## config.mk

```make
export PLATFORM = ihp-sg13g2
export DESIGN_NAME = seq_timer
export DESIGN_NICKNAME = d
export VERILOG_FILES = /design/src/rtl/seq_timer.sv
export SDC_FILE = /design/constraint.sdc
export NUM_CORES = 1
export LEC_CHECK = 0
export ABC_AREA = 1
export BUFFER_PORTS_ARGS = -buffer_cell sg13g2_buf_2
export CAP_MARGIN = 20
export CORE_UTILIZATION = 45
export DETAILED_ROUTE_END_ITERATION = 8
export PLACE_DENSITY = 0.68
export SYNTH_ARGS = -nofsm -noshare
export SYNTH_HDL_FRONTEND = slang
export SYNTH_SLANG_ARGS = --single-unit
```

## constraint.sdc

```tcl
create_clock -name clock -period 1.5 [get_ports clock]
set_clock_uncertainty 0.1 [all_clocks]
set_input_delay 0 -clock clock [delete_from_list [all_inputs] [get_ports clock]]
set_output_delay 0 -clock clock [all_outputs]
set_load 0.02 [all_outputs]
```

## src/rtl/seq_timer.sv

```systemverilog
// seq_timer: sequencer-driven 16-bit down-counter with prescaler.
// Commands arrive on oreg/oreg_wen; readback via status.
module seq_timer (
  input  logic        clock,
  input  logic        reset,
  input  logic [11:0] oreg,
  input  logic        oreg_wen,
  output logic [7:0]  status,
  output logic        expire
);

  typedef enum logic {
    IDLE = 1'b0,
    RUN  = 1'b1
  } state_t;

  localparam logic [3:0] CMD_NOP    = 4'h0;
  localparam logic [3:0] CMD_LDL    = 4'h1;
  localparam logic [3:0] CMD_LDH    = 4'h2;
  localparam logic [3:0] CMD_START  = 4'h3;
  localparam logic [3:0] CMD_STOP   = 4'h4;
  localparam logic [3:0] CMD_RESUME = 4'h5;
  localparam logic [3:0] CMD_PRESC  = 4'h6;
  localparam logic [3:0] CMD_MODE   = 4'h7;
  localparam logic [3:0] CMD_CLEAR  = 4'h8;
  localparam logic [3:0] CMD_SEL    = 4'h9;

  state_t      state_q, state_d;
  logic [15:0] reload_q, reload_d;
  logic [15:0] count_q, count_d;
  logic [7:0]  presc_q, presc_d;
  logic [7:0]  pcnt_q, pcnt_d;
  logic        auto_q, auto_d;
  logic        expired_q, expired_d;
  logic        error_q, error_d;
  logic [1:0]  sel_q, sel_d;
  logic        expire_q, expire_d;

  logic [3:0]  cmd;
  logic [7:0]  arg;

  assign cmd = oreg[11:8];
  assign arg = oreg[7:0];

  // state register: reset wins over any command or tick
  always_ff @(posedge clock) begin
    if (reset) begin
      state_q   <= IDLE;
      reload_q  <= '0;
      count_q   <= '0;
      presc_q   <= '0;
      pcnt_q    <= '0;
      auto_q    <= 1'b0;
      expired_q <= 1'b0;
      error_q   <= 1'b0;
      sel_q     <= '0;
      expire_q  <= 1'b0;
    end else begin
      state_q   <= state_d;
      reload_q  <= reload_d;
      count_q   <= count_d;
      presc_q   <= presc_d;
      pcnt_q    <= pcnt_d;
      auto_q    <= auto_d;
      expired_q <= expired_d;
      error_q   <= error_d;
      sel_q     <= sel_d;
      expire_q  <= expire_d;
    end
  end

  // next state: a command cycle never ticks the timer
  always_comb begin
    state_d   = state_q;
    reload_d  = reload_q;
    count_d   = count_q;
    presc_d   = presc_q;
    pcnt_d    = pcnt_q;
    auto_d    = auto_q;
    expired_d = expired_q;
    error_d   = error_q;
    sel_d     = sel_q;
    expire_d  = 1'b0;
    if (oreg_wen) begin
      unique case (cmd)
        CMD_NOP: ;
        CMD_LDL: reload_d[7:0] = arg;
        CMD_LDH: reload_d[15:8] = arg;
        CMD_START: begin
          if (reload_q == 16'd0) begin
            expired_d = 1'b1;
            expire_d  = 1'b1;
            state_d   = IDLE;
          end else begin
            count_d = reload_q;
            pcnt_d  = '0;
            state_d = RUN;
          end
        end
        CMD_STOP: state_d = IDLE;
        CMD_RESUME: begin
          if (state_q == IDLE && count_q != 16'd0)
            state_d = RUN;
        end
        CMD_PRESC: presc_d = arg;
        CMD_MODE:  auto_d = arg[0];
        CMD_CLEAR: begin
          expired_d = 1'b0;
          error_d   = 1'b0;
        end
        CMD_SEL: sel_d = arg[1:0];
        default: error_d = 1'b1;
      endcase
    end else if (state_q == RUN) begin
      // >= so a prescaler lowered mid-run ticks next edge
      if (pcnt_q >= presc_q) begin
        pcnt_d = '0;
        if (count_q == 16'd1) begin
          expired_d = 1'b1;
          expire_d  = 1'b1;
          if (auto_q && reload_q != 16'd0) begin
            count_d = reload_q;
          end else begin
            count_d = '0;
            state_d = IDLE;
          end
        end else if (count_q != 16'd0) begin
          count_d = count_q - 16'd1;
        end else begin
          state_d = IDLE;
        end
      end else begin
        pcnt_d = pcnt_q + 8'd1;
      end
    end
  end

  // readback mux, registers only
  always_comb begin
    status = 8'h00;
    unique case (sel_q)
      2'd0: status = {4'b0, error_q, auto_q,
                      expired_q, state_q == RUN};
      2'd1: status = count_q[7:0];
      2'd2: status = count_q[15:8];
      2'd3: status = reload_q[7:0];
      default: status = 8'h00;
    endcase
  end

  assign expire = expire_q;

endmodule

```

==> results of run 1 <==
## timing repair
item                       in CTS  in global routing
hold endpoints to repair       32                  0
hold buffers                   16                  0
setup buffers                   1                 13
setup endpoints to repair      13                 27
gates resized for setup         3                 25
pin swaps                       1                 12
## through the flow
stage	cell area (sq um)	hold slack [ns]	setup TNS, ns	cells	worst slack (ns)
floorplan	6410	-0.000493	0	507	0.00282
global placement	6880	0.0590	-0.00199	564	-0.00199
detailed placement	6880	0.0578	-0.281	564	-0.0589
CTS	7330	0.0153	0	596	0.000908
global route	7500	0.0526	-0.0346	608	-0.0198
finish	7500	0.0427	0	608	0.0860
## path summary, 6_finish.rpt
kind / endpoint / slack, ns / depth (start not counted)
worst max register to register: count_q[0]$_SDFFE_PP0P_ / 0.09 / 11
worst max-delay path: sel_q[1]$_SDFFE_PP0P_ / 0.09 / 8
worst min register to register: pcnt_q[0]$_SDFFE_PP0P_ / 0.19 / 2
worst min-delay path: error_q$_SDFFE_PP0P_ / 0.04 / 5
## power by group through the flow
stage	Sequential, W	Clock (W)	Combinational (W)
after global placement	0.00211	0	0.000551
after CTS	0.00208	0.000604	0.000593
after detailed placement	0.00211	0	0.000559
after floorplan	0.00211	0	0.000392
final	0.00208	0.000582	0.000655
after global routing	0.00208	0.000650	0.000730
## sequential cells by signal, summed over array words and instances (netlist names)
name	count
auto_q	1
count_q	16
error_q	1
expire	1
expired_q	1
pcnt_q	8
presc_q	8
reload_q	16
sel_q	2
state_q	1
## final cells by class
type / instances / area, sq um / share of cell area [%]
Clock buffer: 14 / 167 / 2.22
Clock inverter: 1 / 5.44 / 0.0726
Inverter: 57 / 316 / 4.21
Multi-Input combinational cell: 325 / 2920 / 38.9
Sequential cell: 55 / 2710 / 36.1
Tie cell: 55 / 399 / 5.32
Timing Repair Buffer: 101 / 992 / 13.2
## placed cells by master, fill, tap and decap left out, drive strengths merged
cell type / instances
a22oi: 10
nor3: 21
nor4: 5
buf: 99
dfrbpq: 55
nand2: 79
nor2b: 16
and3: 1
and2: 2
nand2b: 4
tiehi: 55
nand3b: 2
a21oi: 74
xnor2: 3
o21ai: 33
nand3: 22
inv: 58
nor2: 51
nand4: 2
dlygate4sd3: 16
## per-layer routing
metal / global-route usage (%) / wire length (um) / up-vias
Metal5: 0 / 0 / -
Metal4: 0 / 715 / 0
Metal3: 12.8 / 5560 / 128
Metal2: 19.9 / 6410 / 1497
Metal1: - / - / 1782
## cells by family after synthesis
kind of cell,synth area share (%)
buffers and inverters,7.33
AND/OR/NAND/NOR,29.0
other,0.121
flip-flops,44.8
AO/OA/AOI/OAI,18.0
XOR/XNOR,0.724
## tightest hold or removal path, stage by stage
cell and delay [ns]:
sg13g2_buf_2 0.08, sg13g2_nor2_1 0.07, sg13g2_a21oi_1 0.08, sg13g2_nor2_1 0.04, sg13g2_nor2_1 0.05
==> results.txt, run 1 <==
----------------------------------------------------
[Outcome]
  Result of the run ... finished, final reports clean

[Clocking]
  H-tree depth ... 3
  Clock-pin slew of the registers on the worst-case setup and hold paths ... 0.05 ns
  Number of buffers on the longest clock path ... 2
  Clock tree from TritonCTS ... built
  Number of buffers created by CTS ... 9
  CTS sink cnt ... 55
  Clock latency on the worst-skew pair ... 0.24 ns
  CTS Root Buffer Type ... sg13g2_buf_4

[Synthesis]
  Cell with the most instances after synthesis ... sg13g2_nand2_1
  Post-synth top area share ... 44.8%
  Main synth FF type ... sg13g2_dfrbpq_1
  Library cells used by synthesis ... 27
  Cell type with the highest aggregate area in the netlist ... sg13g2_dfrbpq_1
  Share of the yosys chip area belonging to registers ... approximately 45%
  Cell area after synthesis ... between 6000 and 7000 sq um
  Number of warning messages in the yosys log ... 1
  Main area contributors after synthesis ... sg13g2_dfrbpq_1 (45%), sg13g2_a21oi_1 (11%), sg13g2_nand2_1 (9.4%)
  Flip-flop and latch count after synthesis ... 55
  Syn_area_per_cell ... 13.3 sq um
  List of most frequent post-synthesis cells ... sg13g2_nand2_1 (78), sg13g2_a21oi_1 (73), sg13g2_inv_1 (56)
  Post-Syn Instances ... roughly 450

[Route]
  Total length of routed wires ... 12700 um
  Detail-routed via count per cell ... 5.60
  Antenna violation net count after detailed routing ... 0
  Count of routing violations after the opening detailed-route iteration ... 191
  DRC Markers ... 0
  Via count ... 3407
  Detailed Routing Iterations Pass 1 ... 4
  Avg WL per Cell ... 20.9 um

[Critical path]
  Signal arrival time at the worst endpoint ... roughly 1.4 ns
  Req. time, crit path ... ~1.5 ns
  Endpoint class of the critical path ... flop
  Worst reg2reg path startpoint ... count_q[11]$_SDFFE_PP0P_
  Category of the worst setup path launch point ... input pin
  Critical path buffer and inverter count ... 6
  Worst path cell trace ... dlygate4sd3_1 -> buf_2 -> inv_1 -> buf_1 -> buf_1 -> o21ai_1 -> a21oi_1 -> dlygate4sd3_1
  Slowest stage cell, crit path ... sg13g2_dlygate4sd3_1
  Family of cells with the greatest summed delay on the critical path ... buffers and inverters
  Longest individual stage delay on the worst path ... 0.37 ns
  First element of the critical path ... reset
  Kind of critical path ... input pin to flop
  Critical path fanouts, max ... 8

[Floorplanning]
  Initial core utilization ... between 40% and 50%
  Top-Level Pins ... 24
  Area of the die ... 22700 sq um
  DIE WIDTH ... about 150 um
  Floorplan core area ... 13100 sq um
  Tap Count ... 0
  Placement Rows ... 30
  Die height ... 151 um

[STA]
  Final setup violation count ... 0
  Tmin final ... 1.41 ns
  Max-slew violations ... 0
  Achievable frequency ... 707 MHz
  Ratio of final minimum period to clock period ... a little over nine tenths
  Worst relative slew slack ... between 80% and 90%
  Actual transition at the worst max-transition pin ... approximately 0.38 ns
  Pins over their fanout limit ... 0
  Number of endpoints with negative hold slack in the final report ... 0

[Power and ir drop]
  Switching pwr ... 0.000725 W
  Reg power frac ... 62.7%
  Power Internal ... 0.00259 W
  Logic pwr share ... 19.7%
  Static leakage ... 381 nW
  Portion of total power attributed to the clock network ... about 18%
  Ratio of total power to cell area ... 443 nW/um^2
  Total design power ... 0.00332 W
  Sw frac ... 21.8%
  Peak supply drop ... 8.79 mV

[Global route]
  Overall routing resource usage ... approximately 8%
  Grt total ovfl ... 0
  Number of global-route vias before repair ... 3320
  Number of antenna violations at the first check in global routing ... 0
  Global-route wire length before repair ... between 20000 and 25000 um
  Largest net degree at the start of global routing ... 9

[Min path]
  Worst hold-check path type ... input pin to flop
  Min-delay src ... oreg[9]

[Placement]
  Port bufs ... 23
  Detailed placement HPWL ... 9920 um
  Routability Congestion ... 0.495

[Final layout]
  Synthesis-to-layout area growth ... 24.8%
  FILL cells ... 745
  Share of final-layout standard cells stronger than drive strength 1 ... between 10% and 20%
  Number of nets in the layout ... slightly above 600
  Utilization after layout ... 57.4%
  Antenna Cells ... 0

[Flow run]
  Max-cap violation count ... 0

----------------------------------------------------
Note: power is estimated with default switching activity, not from simulation.
==> run 2: changes to the inputs <==
Settings changed: CELL_PAD_IN_SITES_DETAIL_PLACEMENT set to 2, CELL_PAD_IN_SITES_GLOBAL_PLACEMENT set to 2, CORE_UTILIZATION 45 to 35, PLACE_DENSITY 0.68 to 0.8.
==> run 2 against run 1 <==
The flow now finishes with violations (setup timing). Setup slack got worse by 0.22 ns. Clock power rose by 5.8%. Non-clock buffer count rose by 10. Combinational power rose by 21%. Core utilization fell by 11 points. Critical path type is now flop to flop. Die area rose by 22%.
==> results.txt, run 2 (same netlist as run 1, synthesis figures left out) <==
----------------------------------------------------
[STA]
  Worst hold-check slack ... 0.0266 ns
  Worst relative slew slack ... 83.7%
  Tmin final ... 1.63 ns
  Achievable frequency ... 612 MHz
  Final setup violation count ... 17
  Setup repair after global routing missed its margin ... true
  Ratio of final minimum period to clock period ... 109%
  Max-slew violations ... 0
  Setup WS post-layout ... -0.134 ns
  Pins over their fanout limit ... 0
  Number of endpoints with negative hold slack in the final report ... 0
  Actual transition at the worst max-transition pin ... 0.409 ns

[Clocking]
  Clock-pin slew of the registers on the worst-case setup and hold paths ... 0.06 ns
  Number of buffers created by CTS ... 9
  H-tree depth ... 3
  CTS Root Buffer Type ... sg13g2_buf_4
  Clock tree from TritonCTS ... built
  Number of buffers on the longest clock path ... 2
  Clock latency on the worst-skew pair ... 0.25 ns
  CTS sink cnt ... 55

[Critical path]
  Endpoint class of the critical path ... flop
  Signal arrival time at the worst endpoint ... 1.67 ns
  Worst reg2reg path startpoint ... count_q[0]$_SDFFE_PP0P_
  Kind of critical path ... flop to flop
  Req. time, crit path ... between 1.5 and 2 ns
  Category of the worst setup path launch point ... flop
  First element of the critical path ... count_q[0]$_SDFFE_PP0P_
  Critical path fanouts, max ... 6

[Route]
  Detailed Routing Iterations Pass 1 ... 4
  Detail Route Metal4 WL ... 556 um
  Via count ... 3529
  Metal3 routed wirelength ... 7070 um
  Metal2 Routed Length ... 9790 um
  Detail-routed via count per cell ... 5.71
  Count of routing violations after the opening detailed-route iteration ... just under 200
  Avg WL per Cell ... 28.2 um
  Total length of routed wires ... 17400 um
  DRC Markers ... 0
  Antenna violation net count after detailed routing ... 0

[Global route]
  Largest net degree at the start of global routing ... 9
  Overall routing resource usage ... 8.47%
  Global-route wire length before repair ... 26500 um
  Number of antenna violations at the first check in global routing ... 0
  Number of global-route vias before repair ... 3769
  Grt total ovfl ... 0

[Floorplanning]
  Initial core utilization ... 35.8%
  Die height ... roughly 170 um
  Floorplan core area ... 16800 sq um
  DIE WIDTH ... 166 um
  Area of the die ... 27600 sq um
  Placement Rows ... 34
  Top-Level Pins ... 24
  Tap Count ... 0

[Final layout]
  Share of final-layout standard cells stronger than drive strength 1 ... 18.0%
  Most common cell after layout, fill and taps aside ... sg13g2_a21oi_1
  Area taken by flip-flops and latches ... 2700 sq um
  Area occupied by multi-input gates ... 3040 sq um
  Synthesis-to-layout area growth ... 29.1%
  Antenna Cells ... 0
  Number of nets in the layout ... around 630
  Largest regs ... count_q x16, reload_q x16
  FILL cells ... 1162
  Most frequent cells in the layout ... sg13g2_a21oi_1 (68), sg13g2_nand2_1 (67), sg13g2_buf_1 (59)

[Outcome]
  Result of the run ... complete, but fails checks
  Violated checks ... setup timing

[Min path]
  Worst hold-check path type ... input pin to flop
  Min-delay src ... oreg_wen

[Power and ir drop]
  Static leakage ... 582 nW
  Peak supply drop ... 8.11 mV
  Ratio of total power to cell area ... 449 nW/um^2

[Flow run]
  Max-cap violation count ... 0

[Placement]
  Detailed placement HPWL ... 12600 um
  Post-Place Setup Slack ... -0.0775 ns
  Port bufs ... 23
  Routability Congestion ... 0.467

----------------------------------------------------
## run 2: cell types whose count changed in the layout (fill, tap and decap cells not counted), moves of 4 or more
cell            delta
sg13g2_nor2b_2     +5
sg13g2_buf_2       +4
sg13g2_nand2_2     +6
sg13g2_nor3_1      -6
sg13g2_nand2_1     -6
sg13g2_nor3_2      +6
sg13g2_nor2b_1     -5
## run 2: final timing paths
| check | cells past startpoint | slack, ns | end |
|---|---|---|---|
| setup / recovery | 12 | -0.13 | count_q[15]$_SDFFE_PP0P_ |
| hold reg to reg | 2 | 0.19 | pcnt_q[0]$_SDFFE_PP0P_ |
| hold / removal | 5 | 0.03 | count_q[0]$_SDFFE_PP0P_ |
| setup reg to reg | 12 | -0.13 | count_q[15]$_SDFFE_PP0P_ |
## run 2: per-layer routing
| metal | track usage, % | part of all wire, % | vias to the layer above |
|---|---|---|---|
| Metal1 | - | - | 1814 |
| Metal2 | 22.6 | 56 | 1646 |
| Metal5 | 0 | 0.046 | - |
| Metal4 | 0.329 | 3.2 | 2 |
| Metal3 | 12.3 | 41 | 67 |
## run 2: per-stage QoR
stage	utilization [%]	area (sq um)	setup TNS, ns	total power, W	std cells
6_report	46.2	7760	-1.79	0.00349	618
5_1_grt	46.2	7760	-3.11	0.00366	618
4_1_cts	44.6	7480	-0.0169	0.00339	612
3_5_place_dp	41.5	6960	-0.898	0.00272	577
3_3_place_gp	41.5	6960	-0.0353	0.00270	577
2_1_floorplan	-	6410	0	0.00250	507
## run 2: repair_timing
item                                   in CTS  in global routing
pin swaps                                   4                 17
resized for setup                          14                 46
cloned                                      0                  0
setup buffers                               5                  8
hold buffers                               16                  0
endpoints found under the hold margin      33                  0
setup endpoints to repair                  17                 28
## run 2: final cells by class
class / count / area share [%]
Clock buffer: 14 / 2.15
Tie cell: 55 / 5.14
Clock inverter: 1 / 0.0701
Timing Repair Buffer: 111 / 14.5
Multi-Input combinational cell: 325 / 39.2
Sequential cell: 55 / 34.8
Inverter: 57 / 4.07
## run 2: worst max-delay path, stage by stage, from the launching register on
cell,delay [ns]
sg13g2_dfrbpq_2,0.21
sg13g2_buf_8,0.08
sg13g2_nor2_2,0.06
sg13g2_nand3_1,0.13
sg13g2_nor3_2,0.18
sg13g2_nand4_1,0.21
sg13g2_nor2_2,0.11
sg13g2_nor2_2,0.09
sg13g2_nand2_2,0.09
sg13g2_buf_8,0.11
sg13g2_nor2_2,0.04
sg13g2_nor2_2,0.06
sg13g2_nor2b_1,0.04
## run 2: power by group
group / switching, W / total [W] / internal, W
registers: 0.0000246 / 0.00208 / 0.00205
clock network: 0.000354 / 0.000616 / 0.000262
logic: 0.000467 / 0.000795 / 0.000328
==> run 3: changes to the inputs <==
Settings changed: CORE_UTILIZATION 35 to 30, PLACE_DENSITY 0.8 to 0.71.
==> run 3 against run 2 <==
The flow still finishes with violations (setup timing). Clock power increased by 43%. Final cell count is 1.3% higher. Setup slack better by 0.12 ns. Non-clock buffer count increased by 8. Die area up 13%. Register-to-register slack better by 0.12 ns. Flip-flop and latch count did not move. Sequential power is essentially flat.
==> results.txt, run 3 (same netlist as run 1, synthesis figures left out) <==
----------------------------------------------------
[Outcome]
  Result of the run ... complete, but fails checks
  Violated checks ... setup timing

[Power and ir drop]
  Static leakage ... 756 nW
  Reg power frac ... 56.2%
  Ratio of total power to cell area ... approximately 480 nW/um^2
  Peak supply drop ... 19.6 mV
  Portion of total power attributed to the clock network ... between 20% and 30%
  Power Internal ... 0.00285 W
  Sw frac ... 23.2%
  Switching pwr ... 0.000859 W
  Logic pwr share ... 20.1%

[Global route]
  Overall routing resource usage ... about 7.2%
  Number of global-route vias before repair ... 3800
  Number of antenna violations at the first check in global routing ... 0
  Largest net degree at the start of global routing ... 9
  Grt total ovfl ... 0
  Global-route wire length before repair ... 25500 um

[Route]
  Total length of routed wires ... 16100 um
  Count of routing violations after the opening detailed-route iteration ... approximately 130
  Detail-routed via count per cell ... 5.49
  Avg WL per Cell ... 25.7 um
  DRC Markers ... 0
  Antenna violation net count after detailed routing ... 0
  Detailed Routing Iterations Pass 1 ... 4
  Via count ... 3434

[STA]
  Ratio of final minimum period to clock period ... 101%
  Achievable frequency ... 662 MHz
  Max-slew violations ... 0
  Setup repair after global routing missed its margin ... true
  Final setup violation count ... 3
  Tmin final ... 1.51 ns
  Number of endpoints with negative hold slack in the final report ... 0
  Setup WS post-layout ... -0.00950 ns
  Worst hold-check slack ... 0.0316 ns
  Pins over their fanout limit ... 0
  Worst relative slew slack ... 84.1%
  Actual transition at the worst max-transition pin ... around 0.40 ns

[Critical path]
  Req. time, crit path ... 1.46 ns
  Number of cells on the critical path ... 10
  Kind of critical path ... flop to flop
  Worst path cell trace ... nor2_2 -> nand3_1 -> nor3_2 -> nand4_1 -> nor2_2 -> nor2_2 -> buf_1 -> buf_1 -> a21oi_1 -> nor3_2
  Signal arrival time at the worst endpoint ... 1.47 ns
  Critical path fanouts, max ... 4
  Top cell by count, worst path ... sg13g2_nor2_2
  Category of the worst setup path launch point ... flop
  Number of cells traversed by the worst register-to-register path ... 10
  Family of cells with the greatest summed delay on the critical path ... simple AND/OR/NAND/NOR gates
  Slowest stage cell, crit path ... sg13g2_nand4_1
  Longest individual stage delay on the worst path ... 0.20 ns
  Critical path buffer and inverter count ... 2
  Endpoint class of the critical path ... flop

[Floorplanning]
  Die height ... 177 um
  Placement Rows ... 37
  Initial core utilization ... approximately 30%
  DIE WIDTH ... 177 um
  Area of the die ... just over 30000 sq um
  Top-Level Pins ... 24
  Floorplan core area ... 19700 sq um
  Tap Count ... 0

[Clocking]
  CTS Root Buffer Type ... sg13g2_buf_8
  Number of buffers on the longest clock path ... 2
  CTS sink cnt ... 55
  Clock tree from TritonCTS ... built
  Clock latency on the worst-skew pair ... 0.18 ns
  Clock-pin slew of the registers on the worst-case setup and hold paths ... 0.04 ns
  H-tree depth ... 3
  Number of buffers created by CTS ... 9

[Final layout]
  Antenna Cells ... 0
  Number of nets in the layout ... 637
  Most common cell after layout, fill and taps aside ... sg13g2_buf_1
  FILL cells ... 1430
  Most frequent cells in the layout ... sg13g2_buf_1 (75), sg13g2_a21oi_1 (69), sg13g2_nand2_1 (61)
  Fin cells ... 626
  Largest regs ... count_q x16, reload_q x16
  Synthesis-to-layout area growth ... 29.7%
  Share of final-layout standard cells stronger than drive strength 1 ... 17.7%

[Placement]
  Port bufs ... 23
  Number of cells after detailed placement ... 589
  Routability Congestion ... 0.466
  Detailed placement HPWL ... 12900 um

[Flow run]
  Max-cap violation count ... 0

[Min path]
  Worst hold-check path type ... input pin to flop
  Count of cells along the worst hold path ... 4

----------------------------------------------------
-- run 3: worst paths after layout --
path | start | slack (ns) | endpoint
worst max-delay path | count_q[3]$_SDFFE_PP0P_ | -0.01 | count_q[4]$_SDFFE_PP0P_
worst min-delay path | oreg[9] | 0.03 | auto_q$_SDFFE_PP0P_
worst max register to register | count_q[3]$_SDFFE_PP0P_ | -0.01 | count_q[4]$_SDFFE_PP0P_
worst min register to register | pcnt_q[0]$_SDFFE_PP0P_ | 0.20 | pcnt_q[0]$_SDFFE_PP0P_
-- run 3: what timing repair did --
item	CTS	global route
endpoints found under the setup margin	18	27
setup buffers	11	4
pin swaps	7	21
hold endpoints to repair	29	0
resized for setup	10	40
hold buffers	11	0
-- run 3: through the flow --
| stage | worst slack (ns) | power [W] | utilization, % | instance area (sq um) | TNS, ns |
|---|---|---|---|---|---|
| after floorplan | 0.00282 | 0.00250 | - | 6410 | 0 |
| after global placement | -0.0665 | 0.00272 | 35.9 | 7080 | -0.704 |
| after detailed placement | -0.0926 | 0.00274 | 35.9 | 7080 | -1.11 |
| after CTS | 0.00255 | 0.00368 | 38.6 | 7620 | 0 |
| after global routing | -0.117 | 0.00387 | 39.5 | 7800 | -1.81 |
| final | -0.00950 | 0.00371 | 39.5 | 7800 | -0.0207 |
-- run 3: power groups by stage --
stage / Sequential [W] / Combinational, W / Clock (W)
CTS: 0.00209 / 0.000692 / 0.000903
floorplan: 0.00211 / 0.000392 / 0
detailed placement: 0.00211 / 0.000638 / 0
global route: 0.00209 / 0.000827 / 0.000956
global placement: 0.00210 / 0.000616 / 0
finish: 0.00209 / 0.000745 / 0.000879
-- run 3: cell type report --
class	count	area [sq um]	share of cell area, %
Timing Repair Buffer	119	1100	14.1
Sequential cell	55	2700	34.6
Tie cell	55	399	5.12
Multi-Input combinational cell	325	3030	38.9
Clock buffer	14	249	3.19
Inverter	57	316	4.05
Clock inverter	1	5.44	0.0698
-- run 3: tightest hold or removal path, stage by stage --
cell,delay (ns)
sg13g2_buf_2,0.09
sg13g2_nand3_1,0.07
sg13g2_o21ai_1,0.06
sg13g2_a21oi_1,0.04
-- run 3: layer usage --
metal | vias to the layer above | wire length [um] | track usage, %
Metal5 | - | 0 | 0
Metal4 | 0 | 307 | 0.0727
Metal3 | 44 | 6460 | 10.4
Metal2 | 1560 | 9320 | 19.5
Metal1 | 1830 | - | -
